### src/rtl/confreg_mc.sv
// confreg_mc: multi-channel configuration register block on the SRAM-like
// peripheral bus.
//   Bus:     conf_en / conf_wen[3:0] / conf_addr / conf_wdata -> conf_rdata
//            (one-cycle registered read; conf_wen == 0 means read)
//   Inputs:  switch, switch_dip (read-only level registers)
//   Display: led[16*LED_CH], seg_a_g[7*LED_CH], seg_sel[4*LED_CH]
//   VUART:   uart_tx_valid / uart_tx_data / uart_tx_ready (show-ahead drain)
// Optional: define CONFREG_TIMER_EN to build the free-running TIMER at 0x0054.
module confreg_mc #(
    parameter int LED_CH     = 2,
    parameter int FIFO_DEPTH = 16,
    parameter int SCAN_DIV   = 50000
) (
    input  logic                  clk,
    input  logic                  rst,
    input  logic                  conf_en,
    input  logic [3:0]            conf_wen,
    input  logic [31:0]           conf_addr,
    input  logic [31:0]           conf_wdata,
    output logic [31:0]           conf_rdata,
    input  logic [7:0]            switch,
    input  logic [7:0]            switch_dip,
    output logic [16*LED_CH-1:0]  led,
    output logic [7*LED_CH-1:0]   seg_a_g,
    output logic [4*LED_CH-1:0]   seg_sel,
    output logic                  uart_tx_valid,
    output logic [7:0]            uart_tx_data,
    input  logic                  uart_tx_ready
);
    localparam int AW = $clog2(FIFO_DEPTH);
    localparam int SW = (SCAN_DIV > 1) ? $clog2(SCAN_DIV) : 1;

    logic [15:0] addr;
    logic        wr;
    logic        unused_addr;
    assign addr        = conf_addr[15:0];
    assign wr          = conf_en && (conf_wen != 4'd0);
    assign unused_addr = ^conf_addr[31:16];

    function automatic logic [31:0] merge(input logic [31:0] old_v,
                                          input logic [31:0] new_v,
                                          input logic [3:0]  be);
        logic [31:0] r;
        r = old_v;
        for (int unsigned k = 0; k < 4; k++)
            if (be[k]) r[8*k +: 8] = new_v[8*k +: 8];
        return r;
    endfunction

    function automatic logic [6:0] hex7(input logic [3:0] n);
        case (n)
            4'h0: hex7 = 7'b1111110;  4'h1: hex7 = 7'b0110000;
            4'h2: hex7 = 7'b1101101;  4'h3: hex7 = 7'b1111001;
            4'h4: hex7 = 7'b0110011;  4'h5: hex7 = 7'b1011011;
            4'h6: hex7 = 7'b1011111;  4'h7: hex7 = 7'b1110000;
            4'h8: hex7 = 7'b1111111;  4'h9: hex7 = 7'b1111011;
            4'hA: hex7 = 7'b1110111;  4'hB: hex7 = 7'b0011111;
            4'hC: hex7 = 7'b1001110;  4'hD: hex7 = 7'b0111101;
            4'hE: hex7 = 7'b1001111;  default: hex7 = 7'b1000111;
        endcase
    endfunction

    // ---------------- registers ----------------
    logic [31:0] led_reg [LED_CH];
    logic [31:0] num_reg;
    logic [31:0] timer_val;
    logic [LED_CH-1:0] led_we;

    always_comb begin
        led_we = '0;
        for (int unsigned i = 0; i < LED_CH; i++)
            if (wr && addr[15:6] == 10'd0 && addr[1:0] == 2'd0 && addr[5:2] == 4'(i))
                led_we[i] = 1'b1;
    end

    always_ff @(posedge clk or posedge rst) begin
        if (rst) begin
            for (int unsigned i = 0; i < LED_CH; i++) led_reg[i] <= '0;
            num_reg <= '0;
        end else begin
            for (int unsigned i = 0; i < LED_CH; i++)
                if (led_we[i]) led_reg[i] <= merge(led_reg[i], conf_wdata, conf_wen);
            if (wr && addr == 16'h0040) num_reg <= merge(num_reg, conf_wdata, conf_wen);
        end
    end

    always_comb
        for (int unsigned i = 0; i < LED_CH; i++) led[16*i +: 16] = led_reg[i][15:0];

`ifdef CONFREG_TIMER_EN
    logic [31:0] timer;
    always_ff @(posedge clk or posedge rst) begin
        if (rst)                          timer <= '0;
        else if (wr && addr == 16'h0054)  timer <= merge(timer, conf_wdata, conf_wen);
        else                              timer <= timer + 32'd1;
    end
    assign timer_val = timer;
`else
    assign timer_val = '0;
`endif

    // ---------------- VUART TX FIFO ----------------
    logic [7:0]  mem [FIFO_DEPTH];
    logic [AW-1:0] wp, rp;
    logic [AW:0] cnt;
    logic        ovf, full, empty, push_req, push_ok, pop, ovf_clr;

    assign full     = (cnt == (AW+1)'(FIFO_DEPTH));
    assign empty    = (cnt == '0);
    assign push_req = wr && addr == 16'h004C && conf_wen[0];
    assign pop      = !empty && uart_tx_ready;
    // A full FIFO still accepts a push when the head leaves in the same cycle.
    assign push_ok  = push_req && (!full || pop);
    assign ovf_clr  = wr && addr == 16'h0050 && conf_wen[2] && conf_wdata[16];

    always_ff @(posedge clk)
        if (push_ok) mem[wp] <= conf_wdata[7:0];

    always_ff @(posedge clk or posedge rst) begin
        if (rst) begin
            wp  <= '0;
            rp  <= '0;
            cnt <= '0;
            ovf <= 1'b0;
        end else begin
            if (push_ok) wp <= wp + 1'b1;
            if (pop)     rp <= rp + 1'b1;
            if (push_ok && !pop)      cnt <= cnt + 1'b1;
            else if (!push_ok && pop) cnt <= cnt - 1'b1;
            // Set wins over a simultaneous clear.
            if (push_req && full && !pop) ovf <= 1'b1;
            else if (ovf_clr)             ovf <= 1'b0;
        end
    end

    assign uart_tx_valid = !empty;
    assign uart_tx_data  = empty ? 8'h00 : mem[rp];

    // ---------------- read path ----------------
    logic [31:0] rd_val;
    always_comb begin
        rd_val = '0;
        if (addr[15:6] == 10'd0 && addr[1:0] == 2'd0)
            for (int unsigned i = 0; i < LED_CH; i++)
                if (addr[5:2] == 4'(i)) rd_val = led_reg[i];
        case (addr)
            16'h0040: rd_val = num_reg;
            16'h0044: rd_val = {24'd0, switch};
            16'h0048: rd_val = {24'd0, switch_dip};
            16'h0050: rd_val = {15'd0, ovf, 8'(cnt), 6'd0, full, empty};
            16'h0054: rd_val = timer_val;
            default: ;
        endcase
    end

    always_ff @(posedge clk or posedge rst) begin
        if (rst)          conf_rdata <= '0;
        else if (conf_en) conf_rdata <= rd_val;
    end

    // ---------------- seven-segment scan ----------------
    logic [SW-1:0] scan_cnt;
    logic [1:0]    dig;

    always_ff @(posedge clk or posedge rst) begin
        if (rst) begin
            scan_cnt <= '0;
            dig      <= 2'd0;
        end else if (scan_cnt == SW'(SCAN_DIV - 1)) begin
            scan_cnt <= '0;
            dig      <= dig + 2'd1;
        end else begin
            scan_cnt <= scan_cnt + 1'b1;
        end
    end

    // Outputs are re-registered every cycle from the current digit and
    // register contents, giving the one-cycle lag after a wrap or a write.
    always_ff @(posedge clk or posedge rst) begin
        if (rst) begin
            for (int unsigned i = 0; i < LED_CH; i++) begin
                seg_sel[4*i +: 4] <= 4'b0001;
                seg_a_g[7*i +: 7] <= 7'b1111110;
            end
        end else begin
            for (int unsigned i = 0; i < LED_CH; i++) begin
                seg_sel[4*i +: 4] <= 4'b0001 << dig;
                case (dig)
                    2'd0: seg_a_g[7*i +: 7] <= hex7(led_reg[i][3:0]);
                    2'd1: seg_a_g[7*i +: 7] <= hex7(led_reg[i][7:4]);
                    2'd2: seg_a_g[7*i +: 7] <= hex7(led_reg[i][11:8]);
                    default: seg_a_g[7*i +: 7] <= hex7(led_reg[i][15:12]);
                endcase
            end
        end
    end
endmodule

### config.mk
export PLATFORM = ihp-sg13g2
export DESIGN_NAME = confreg_mc
export DESIGN_NICKNAME = d
export VERILOG_FILES = /design/src/rtl/confreg_mc.sv
export SDC_FILE = /design/constraint.sdc
export NUM_CORES = 1
export LEC_CHECK = 0
export BUFFER_PORTS_ARGS = -buffer_cell sg13g2_buf_2
export CORE_ASPECT_RATIO = 0.9
export CORE_MARGIN = 25
export CORE_UTILIZATION = 50
export CTS_CLUSTER_DIAMETER = 50
export DETAILED_ROUTE_END_ITERATION = 10
export HOLD_SLACK_MARGIN = 0.05
export PLACE_DENSITY = 0.78
export SLEW_MARGIN = 30
export SYNTH_ARGS = -nofsm -noshare
export SYNTH_HDL_FRONTEND = slang
export SYNTH_SLANG_ARGS = --single-unit
### constraint.sdc
create_clock -name clk -period 5.5 [get_ports clk]
set_clock_uncertainty 0.05 [all_clocks]
set_input_delay 0.825 -clock clk [delete_from_list [all_inputs] [get_ports clk]]
set_output_delay 0.825 -clock clk [all_outputs]
set_load 0.05 [all_outputs]
Word level (Yosys, flattened, before mapping)
Memory sizes are Yosys's and may differ from the RTL's.
Index checks and enable logic that the tools add are counted.
{ "op_classes": {"n_eq_ne": 11, "n_mux": 16, "shifts": 1, "addsub": 6, "n_reduce_logical": 43} }
{ "op_table": {"columns": ["operator", "count"], "rows": [
  ["$pmux W32 S5", 1],
  ["$eq A16 B7 Y1 const B", 6],
  ["$mux W32", 3],
  ["$pmux W7 S3", 2],
  ["$reduce_and A2 Y1", 12],
  ["$logic_and A1 B1 Y1", 18],
  ["$add A16 B1 Y16 const B", 1],
  ["$eq A16 B16 Y1 const B", 1],
  ["$mux W16", 1],
  ["$logic_not A10 Y1", 1],
  ["$mux W5", 2],
  ["$add A4 B1 Y4 const B", 2],
  ["$mux W8", 1],
  ["$mux W1", 6],
  ["$add A5 B1 Y5 const B", 1],
  ["$eq A5 B5 Y1 const B", 1],
  ["$logic_not A5 Y1", 1],
  ["$sub A5 B1 Y5 const B", 1],
  ["$eq A4 B1 Y1 const B", 1],
  ["$logic_not A1 Y1", 4],
  ["$logic_not A2 Y1", 2],
  ["$logic_not A4 Y1", 1],
  ["$reduce_bool A2 Y1", 2],
  ["$reduce_bool A4 Y1", 1],
  ["5 further kinds", 5]
]} }
{ "totals": {"out_inout_bits": 95, "ramBits": 128, "romBits": 896, "memories": 9, "ff_bits": 182} }
{ "memory_table": {"columns": ["name", "words", "word_bits", "rd", "rd_clocked_by_memory_dff", "write_ports", "line", "source"], "rows": [
  ["mem", 16, 8, 1, 0, 1, "103", "logic [7:0] mem [FIFO_DEPTH];"],
  ["(no name shown)", 16, 7, 1, 0, 0, "51", "case (n)"],
  ["(no name shown)", 16, 7, 1, 0, 0, "51", null],
  ["(no name shown)", 16, 7, 1, 0, 0, "51", null],
  ["(no name shown)", 16, 7, 1, 0, 0, "51", null],
  ["(no name shown)", 16, 7, 1, 0, 0, "51", null],
  ["+3 memories", null, null, null, null, null, null, null]
]} }

Logic depth before layout (Yosys ltp)
Gate-level depths: netlist of the first run.
{ "depth": {"word_depth": 9, "mapped_depth": 10, "mapped_depth_nobuf": 6} }

Worst setup path after synthesis of the first run
Ideal clock, no wire load.
{ "synth_path": {"path_kind": "register to output", "start": "reg rp[0]", "end": "out uart_tx_data[1]", "t_arrival_ns": 1.383, "path_stages_with_launch": 6, "setup_slack_ns": 3.242, "cell_sequence": "dfrbpq_1 -> buf_1 -> buf_1 -> mux4_1 -> mux4_1 -> and2_1"} }
{ "synth_between": {"elab_chain_len": 2} }
{ "synth_rtl": {"columns": ["item", "line", "source"], "rows": [
  ["from (decl)", "104", "logic [AW-1:0] wp, rp;"],
  ["from (signal assigned)", "127", "if (pop) rp <= rp + 1'b1;"],
  ["$mem_v2 Z16 W8", null, null],
  ["$mux W8", "137", "assign uart_tx_data = empty ? 8'h00 : mem[rp];"],
  ["to (decl)", "27", "output logic [7:0] uart_tx_data,"]
]} }
No other way between the ends.

Final worst setup path of the first run
{ "layout_path": {"start": "in conf_addr[13]", "end": "mem mem[5][5]"} }
{ "layout_between": {"elab_chain_len": 6} }
{ "layout_rtl": {"columns": ["item", "line", "source"], "rows": [
  ["from (decl)", "18", "input logic [31:0] conf_addr,"],
  ["$eq A16 B7 Y1", "110", "assign push_req = wr && addr == 16'h004C && conf_wen[0];"],
  ["$logic_and A1 B1 Y1 (2 in series)", "110", null],
  ["$logic_and A1 B1 Y1", "113", "assign push_ok = push_req && (!full || pop);"],
  ["$mux W1", "117", "if (push_ok) mem[wp] <= conf_wdata[7:0];"],
  ["$mux W1 (not written as such)", "117", null],
  ["to (decl)", "103", null]
]} }
No other way between the ends.

==> flow_metrics.tcl, run 1 <==
set metrics [dict create \
    cts-resized-gates 0 \
    max_freq_ghz 0.337 \
    arrival_ns 3.11 \
    nets 1796 \
    cp_num_buf_inv 1 \
    final_common_cell "dfrbpq_1" \
    h-tree-depth 3 \
    drt-total-wl_mm 57.9 \
    syn_area_um2 28400 \
    clkSinkCount 306 \
    die_y_um 276 \
    vias_per_cell 6.63 \
    r2r-end "mem[5][5]$_DFFE_PP_" \
    drtIter0Drc 649 \
    hold_depth 1 \
    max_slew_margin_pct 60.4 \
    synth_largest_area_cell "dfrbpq_1" \
    rows 59 \
    core_um2 55900 \
    critical_path_peak_fanout 8 \
    insertedDiodeCount 0 \
    layout_common_cells "dfrbpq_1, mux2_1, buf_2" \
    wl_per_cell_um 33.5 \
    grt_pass1_wl_mm 86.6 \
    grt_max_degree 9 \
    final-setup-viol-count 0 \
    fin_crit_sh_pct 54.0 \
    vias 11500 \
    hold_end "rp[3]$_DFFE_PP0P_" \
    r2r_start "cnt[0]$_DFFE_PP0P_" \
    p_leak_nw 1660 \
    ys_ff_latch 306 \
    num_io_pins 183 \
    tns_ns 0 \
    ff2ff_setup_slack_ns 3.23 \
    clock_latency_ns 0.32 \
    cap_violations 0 \
    cts_tree "done" \
    synthToLayoutAreaGrowth_pct 16.2 \
    hpwl_mm 44.5 \
    start_kind "input port" \
    yosysSeqAreaShare_pct 52.8 \
    dr.pass1.iters 4 \
    port_buffers 166 \
    initial_core_util_pct 50.8 \
    worstMarginPinSlew_ns 0.993 \
    synth.top_cell.area_share_pct 52.8 \
    synth_top_flop_cell "dfrbpq_1" \
    drcViolationCount 0 \
    worst_setup_path_end_kind "flop" \
    design_area_um2 33000 \
    rsz0062_at_grt "false" \
    drv_fanout 0 \
    ff2ff_path_depth 5 \
    critPathKind "in2reg" \
    synth_cells 1411 \
    hold_violations 0 \
    die_w_um 301 \
    hold_buffers 0 \
    fin_crit_ns 2.97 \
    crit_family "simple AND/OR/NAND/NOR gates" \
    cpPeakStageDelay_ns 0.87 \
    grt_pass1_vias 11700 \
    grtUsageTotal_pct 8.93 \
    cts_root_buf "buf_8" \
    postCtsSetupBuffers 0 \
    p_per_area_nw_per_um2 179 \
    avgSynthCellArea_um2 20.1 \
    fin_util_pct 59.0 \
    outcome "finished clean" \
    grt-ovfl-total 0 \
    drive_above_1_share_pct 13.9 \
    cts_made_buffers 52 \
    slowest_stage "nor3_1" \
    dpl_cell_area_um2 30400 \
    hp-class "reg2reg" \
    ir_drop_uv 3040 \
    power_mw 5.89 \
    grt_antenna_before_repair 0 \
    largest_reg_flops 128 \
    yosys_warnings 1 \
    crit_required_ns 5.64 \
    cts_buffer_depth 3 \
    ys_types 32 \
    slew_violations 0 \
    ant_nets 0 \
    gp_congestion 0.574 \
    hold_start "rp[3]$_DFFE_PP0P_" \
    tap_cells 0 \
    crit_chain "buf_2 > nor4_2 > and4_1 > nand4_1 > nor3_1 > mux2_1" \
    dieArea_um2 83100 \
    path_clk_slew_ns 0.03 \
    yosys-top-cells-area "dfrbpq_1, mux2_1, mux4_1" \
]
cell usage after synthesis, types with 17 or more instances:
| cell type | count |
|---|---|
| mux2_1 | 245 |
| nor2_1 | 98 |
| a21oi_1 | 88 |
| o21ai_1 | 75 |
| nor3_1 | 38 |
| mux4_1 | 42 |
| inv_1 | 53 |
| buf_1 | 145 |
| nand3_1 | 25 |
| dfrbpq_1 | 306 |
| and2_1 | 42 |
| nand2b_1 | 21 |
| nand2_1 | 37 |
| nand4_1 | 17 |
| xnor2_1 | 20 |
| buf_2 | 22 |
| a22oi_1 | 32 |
| a221oi_1 | 24 |
power by group:
group | total, mW | switching, mW | internal (mW)
combinational | 0.619 | 0.247 | 0.372
clock | 2.17 | 0.701 | 1.47
sequential | 3.10 | 0.0400 | 3.06
cells by family after synthesis:
family,synth area share [%]
compound gates,8.29
xor+xnor,1.43
mux,21.3
simple gates,10.4
flops,52.8
other cells,0.0256
buf+inv,5.69
stage by stage:
step / hold WS [ns] / std cells / worst slack (ns)
5_1_grt: 0.257 / 1728 / 2.44
6_report: 0.236 / 1728 / 2.53
4_1_cts: 0.233 / 1728 / 2.59
3_5_place_dp: 0.230 / 1654 / 2.28
3_3_place_gp: 0.225 / 1654 / 2.27
2_1_floorplan: 0.219 / 1538 / 1.39
final cells by class:
| cell class | instances | area [um^2] |
|---|---|---|
| Clock buffer | 63 | 2530 |
| Clock inverter | 11 | 76.2 |
| Fill cell | 2720 | 22900 |
| Inverter | 53 | 288 |
| Multi-Input combinational cell | 879 | 11800 |
| Sequential cell | 306 | 15000 |
| Tie cell | 128 | 929 |
| Timing Repair Buffer | 288 | 2390 |
worst max path at each step:
stage                             start             endpoint  slack (ns)  cells past startpoint
after detailed placement  conf_addr[13]  mem[5][3]$_DFFE_PP_        2.28                      6
final                     conf_addr[13]  mem[5][5]$_DFFE_PP_        2.53                      6
after CTS                 conf_addr[13]  mem[5][5]$_DFFE_PP_        2.59                      6
after floorplan                     rst   cnt[0]$_DFFE_PP0P_        1.39                      1
after global routing      conf_addr[13]  mem[5][5]$_DFFE_PP_        2.44                      6
after global placement    conf_addr[13]  mem[5][2]$_DFFE_PP_        2.27                      6
per-layer routing:
layer / share of wire [%] / track usage, % / routed length [um]
Metal2: 54 / 22.9 / 31200
Metal3: 42 / 13.4 / 24200
Metal4: 4.4 / 0.379 / 2570
Metal5: 0.022 / 0 / 13
No activity file was read; power rests on OpenSTA's default activity.
==> inputs of run 2 (changes only) <==
--- a/config.mk
+++ b/config.mk
@@ -5,6 +5,7 @@
 export SDC_FILE = /design/constraint.sdc
 export NUM_CORES = 1
 export LEC_CHECK = 0
+export ABC_AREA = 1
 export BUFFER_PORTS_ARGS = -buffer_cell sg13g2_buf_2
 export CORE_ASPECT_RATIO = 0.9
 export CORE_MARGIN = 25
@@ -12,7 +13,7 @@
 export CTS_CLUSTER_DIAMETER = 50
 export DETAILED_ROUTE_END_ITERATION = 10
 export HOLD_SLACK_MARGIN = 0.05
-export PLACE_DENSITY = 0.78
+export PLACE_DENSITY = 0.8
 export SLEW_MARGIN = 30
 export SYNTH_ARGS = -nofsm -noshare
 export SYNTH_HDL_FRONTEND = slang
==> constraint.sdc (replaced) <==
create_clock -name clk -period 2.7 [get_ports clk]
set_clock_uncertainty 0.05 [all_clocks]
set_input_delay 0.405 -clock clk [delete_from_list [all_inputs] [get_ports clk]]
set_output_delay 0.405 -clock clk [all_outputs]
set_load 0.05 [all_outputs]
==> run 2 against run 1 <==
Against the previous run:
- clock-buffer cell count increased by 6
- final cell count up 31%
- die area shrank 0.30%
- register-to-register slack worse by 2.2 ns
- non-clock buffer count up 47
- via count grew 25%
==> flow_metrics.tcl, run 2 <==
set metrics [dict create \
    outcome "finished clean" \
    synthToLayoutAreaGrowth_pct 18.1 \
    worst_setup_path_end_kind "primary output" \
    start_kind "flop" \
    nets 2339 \
    gp_congestion 0.591 \
    insertedDiodeCount 0 \
    dpl_cell_area_um2 30600 \
    layout_common_cells "nand2_1, dfrbpq_1, o21ai_1" \
    grt_max_degree 9 \
    hp-class "reg2reg" \
    wl_metal4_mm 3.72 \
    wl_per_cell_um 27.5 \
    fin_crit_sh_pct 90.5 \
    drt-total-wl_mm 62.5 \
    hpwl_mm 48.1 \
    whs_ns 0.237 \
    grt-ovfl-total 0 \
    die_w_um 301 \
    design_area_um2 33400 \
    dieArea_um2 82800 \
    power_mw 12.5 \
    syn_area_um2 28300 \
    max_slew_margin_pct 83.7 \
    yosysMostFrequentCell "nand2_1" \
    die_y_um 276 \
    final_common_cell "nand2_1" \
    gr-usage-metal4_pct 0.395 \
    grt_pass1_wl_mm 95.0 \
    clkSinkCount 306 \
    cap_violations 0 \
    synth_cells 1894 \
    ys_types 34 \
    port_buffers 166 \
    p_leak_nw 1600 \
    crit_required_ns 2.25 \
    ff2ff_setup_slack_ns 1.00 \
    ant_nets 0 \
    yosys-top-cells-area "dfrbpq_1, o21ai_1, nand2_1" \
    h-tree-depth 3 \
    cts-resized-gates 0 \
    vias_per_cell 6.29 \
    fin_crit_ns 2.44 \
    metal3_usage_pct 15.0 \
    critical_path_peak_fanout 8 \
    synth_top_flop_cell "dfrbpq_1" \
    worstMarginPinSlew_ns 0.409 \
    yosysSeqAreaShare_pct 53.0 \
    avgSynthCellArea_um2 14.9 \
    cts_tree "done" \
    ys_ff_latch 306 \
    vias 14300 \
    dr_wl_metal3_mm 27.4 \
    synth_largest_area_cell "dfrbpq_1" \
    tns_ns 0 \
    grtUsageTotal_pct 9.59 \
    slew_violations 0 \
    critPathKind "reg2out" \
    yosys_warnings 1 \
    largest_reg_flops 128 \
    p_per_area_nw_per_um2 376 \
    synth.top_cell.area_share_pct 53.0 \
    drtIter0Drc 977 \
    dr.pass1.iters 5 \
    arrival_ns 1.99 \
    drive_above_1_share_pct 12.0 \
    path_clk_slew_ns 0.03 \
    synth_commonest_cells "nand2_1, dfrbpq_1, o21ai_1" \
    grt_antenna_before_repair 0 \
    ir_drop_uv 7490 \
    postCtsSetupBuffers 0 \
    final-setup-viol-count 0 \
    hold_buffers 0 \
    initial_core_util_pct 50.7 \
    num_io_pins 183 \
    grt_use_metal2_pct 23.8 \
    cts_made_buffers 54 \
    hold_violations 0 \
    grt-busiest-layer "Metal2" \
    grt_pass1_vias 13800 \
    tap_cells 0 \
    drv_fanout 0 \
    wirelength_metal2_mm 31.3 \
    rsz0062_at_grt "false" \
    rows 59 \
    core_um2 55800 \
    clock_latency_ns 0.32 \
    n_fill_cell 2914 \
    drcViolationCount 0 \
    cts_root_buf "buf_8" \
    max_freq_ghz 0.409 \
    cts_buffer_depth 3 \
]
-- run 2: cell count changes in the layout (fill, tap and decap cells not counted), moves of 41 or more --
cell and change:
o21ai_1 +226, mux2_1 -245, mux4_1 -42, inv_1 +122
nand2b_1 +45, nand2_1 +303, buf_1 +43, a21oi_1 +41
nand3_1 +100
-- run 2: cell families (layout without fill, tap and decap cells) --
family	after synthesis	in the layout	share of synthesized area, %
simple gates	724	724	20.9
compound gates	505	505	16.9
buf+inv	340	590	8.23
flops	306	306	53.0
xor+xnor	18	18	0.924
other cells	1	128	0.0257
-- run 2: final timing paths --
path | cells after the start | from | to
hold reg to reg | 2 | mem[13][3]$_DFFE_PP_ | mem[13][3]$_DFFE_PP_
setup / recovery | 8 | rp[0]$_DFFE_PP0P_ | uart_tx_data[7]
setup reg to reg | 10 | cnt[2]$_DFFE_PP0P_ | mem[10][7]$_DFFE_PP_
hold / removal | 2 | mem[13][3]$_DFFE_PP_ | mem[13][3]$_DFFE_PP_
min in group asynchronous | 2 | rst | num_reg[27]$_DFFE_PP0P_
max in group asynchronous | 6 | rst | led[19]$_DFFE_PP0P_
-- run 2: per-layer routing --
metal,share of wire [%],up-vias
Metal2,50,6603
Metal5,0.13,-
Metal3,44,581
Metal4,6.0,4
Metal1,-,7106
-- run 2: area by class of cell --
cell class	count	area [um^2]	area share, %
tie cells	128	929	2.78
inverters	179	987	2.96
clock inverters	7	45.4	0.136
repair buffers	335	2750	8.25
flip-flops and latches	306	15000	44.9
clock buffers	69	2740	8.20
multi-input cells	1247	10900	32.8
-- run 2: power breakdown --
| part | switching [mW] | total (mW) | internal [mW] |
|---|---|---|---|
| combinational | 1.11 | 1.54 | 0.437 |
| sequential | 0.0627 | 6.30 | 6.24 |
| clock | 1.47 | 4.69 | 3.22 |
-- run 2: stage by stage --
| step | setup slack (ns) | utilization (%) | cells |
|---|---|---|---|
| floorplan | 0.499 | - | 2021 |
| global placement | 0.578 | 54.9 | 2195 |
| detailed placement | 0.505 | 54.9 | 2195 |
| CTS | 0.185 | 59.9 | 2271 |
| global route | 0.0528 | 59.9 | 2271 |
| finish | 0.257 | 59.9 | 2271 |
-- run 2: worst max-delay path, cell delays in order (launching register included) --
cell	delay, ns
dfrbpq_1	0.26
buf_1	0.18
nor2_1	0.36
buf_1	0.25
a21oi_1	0.10
nand3_1	0.09
nand3_1	0.11
a21oi_1	0.13
buf_2	0.19
==> inputs of run 3 (changes only) <==
--- a/config.mk
+++ b/config.mk
@@ -14,7 +14,7 @@
 export DETAILED_ROUTE_END_ITERATION = 10
 export HOLD_SLACK_MARGIN = 0.05
 export PLACE_DENSITY = 0.8
-export SLEW_MARGIN = 30
+export RECOVER_POWER = 25
 export SYNTH_ARGS = -nofsm -noshare
 export SYNTH_HDL_FRONTEND = slang
 export SYNTH_SLANG_ARGS = --single-unit
==> run 3 against run 2 <==
Against the previous run:
- power about the same
- core utilization shrank 0.059 points
- final cell count stayed put
- worst hold slack worse by 0.0081 ns
- register-to-register slack got worse by 0.16 ns
- routed wire length up 0.10%
- first-iteration DRC count grew 5.2%
- largest power group unchanged
==> flow_metrics.tcl, run 3 (synthesis gave the netlist of run 2 again) <==
set metrics [dict create \
    outcome "finished clean" \
    synthToLayoutAreaGrowth_pct 18.0 \
    cts-resized-gates 0 \
    cts_tree "done" \
    dieArea_um2 82800 \
    start_kind "flop" \
    hp-class "reg2reg" \
    drive_above_1_share_pct 11.7 \
    ir_drop_uv 7500 \
    drcViolationCount 0 \
    slowest_stage "nor2_1" \
    vias 14300 \
    fin_crit_sh_pct 90.9 \
    final-setup-viol-count 0 \
    hpwl_mm 48.1 \
    fin_crit_ns 2.45 \
    worst_setup_path_end_kind "primary output" \
    cts_buffer_depth 3 \
    drt-total-wl_mm 62.5 \
    port_buffers 166 \
    cts_root_buf "buf_8" \
    max_freq_ghz 0.407 \
    path_clk_slew_ns 0.03 \
    design_area_um2 33400 \
    grt_max_degree 9 \
    hold_violations 0 \
    max_slew_margin_pct 83.4 \
    power_mw 12.5 \
    clock_latency_ns 0.32 \
    tap_cells 0 \
    die_w_um 301 \
    layout_common_cells "nand2_1, dfrbpq_1, o21ai_1" \
    clkSinkCount 306 \
    critical_path_peak_fanout 8 \
    grt_pass1_vias 13800 \
    wirelength_metal2_mm 31.6 \
    cpPeakStageDelay_ns 0.36 \
    dr_wl_metal3_mm 27.4 \
    die_y_um 276 \
    nets 2339 \
    core_um2 55800 \
    post-place-ws_ns 0.505 \
    dp.cells 2195 \
    dpl_cell_area_um2 30600 \
    p_per_area_nw_per_um2 376 \
    tns_ns 0 \
    wl_metal4_mm 3.46 \
    stdcell_count 2271 \
    grt_antenna_before_repair 0 \
    rsz0062_at_grt "false" \
    crit_chain "buf_1 > nor2_1 > buf_1 > a22oi_1 > nand3_1 > nand3_1 > a21oi_1 > buf_2" \
    gp_congestion 0.591 \
    arrival_ns 2.00 \
    num_io_pins 183 \
    initial_core_util_pct 50.7 \
    final_common_cell "nand2_1" \
    h-tree-depth 3 \
    hold_depth 1 \
    wl_per_cell_um 27.5 \
    rows 59 \
    critPathKind "reg2out" \
    largest_reg_flops 128 \
    vias_per_cell 6.31 \
    dr.pass1.iters 5 \
    hold_buffers 0 \
    worstMarginPinSlew_ns 0.416 \
    grtUsageTotal_pct 9.59 \
    crit_required_ns 2.25 \
    whs_ns 0.229 \
    slew_violations 0 \
    cap_violations 0 \
    grt-ovfl-total 0 \
    insertedDiodeCount 0 \
    postCtsSetupBuffers 0 \
    drtIter0Drc 1028 \
    n_fill_cell 2920 \
    drv_fanout 0 \
    grt_pass1_wl_mm 95.0 \
    p_leak_nw 1600 \
    fin_ws_ns 0.246 \
    fin_util_pct 59.8 \
    ff2ff_path_depth 12 \
    ant_nets 0 \
    cts_made_buffers 54 \
]
==> run 3: changes by cell type in the layout (fill, tap and decap cells not counted), moves of 2 or more <==
cell     before  now
nor2b_2       3    1
buf_2       169  167
nor2b_1       9   11
buf_1       165  168
==> run 3: critical path: cells and delay by family (launching register included) <==
kind | cells | cell delay (ns)
DFF | 1 | 0.26
buffers and inverters | 3 | 0.64
AOI/OAI and AO/OA | 2 | 0.25
and+or+nand+nor | 3 | 0.52
==> run 3: path summary, 6_finish.rpt <==
| path | from | endpoint | slack, ns |
|---|---|---|---|
| max | rp[0]$_DFFE_PP0P_ | uart_tx_data[3] | 0.25 |
| min | scan_cnt[1]$_DFF_PP0_ | scan_cnt[1]$_DFF_PP0_ | 0.23 |
| max reg2reg | scan_cnt[0]$_DFF_PP0_ | scan_cnt[15]$_DFF_PP0_ | 0.84 |
| min reg2reg | scan_cnt[1]$_DFF_PP0_ | scan_cnt[1]$_DFF_PP0_ | 0.23 |
| max in group asynchronous | rst | led[19]$_DFFE_PP0P_ | 1.16 |
| min in group asynchronous | rst | num_reg[27]$_DFFE_PP0P_ | 0.39 |
==> run 3: final cells by class <==
class | count | area [um^2] | area share, %
Tie cell | 128 | 929 | 2.79
Sequential cell | 306 | 15000 | 44.9
Clock buffer | 69 | 2740 | 8.21
Timing Repair Buffer | 335 | 2730 | 8.20
Multi-Input combinational cell | 1247 | 10900 | 32.8
Inverter | 179 | 985 | 2.95
Clock inverter | 7 | 45.4 | 0.136
==> run 3: report_power, final <==
group,switching (mW),internal (mW),total (mW)
Clock,1.47,3.22,4.69
Combinational,1.11,0.436,1.54
Sequential,0.0615,6.24,6.30
Total,2.64,9.90,12.5
==> run 3: per-layer routing <==
metal   vias up  GRT usage (%)  share of wire, %
Metal1     7112              -                 -
Metal2     6632           23.8                51
Metal3      576           15.0                44
Metal4       10          0.395               5.5
Metal5        -         0.0376              0.13
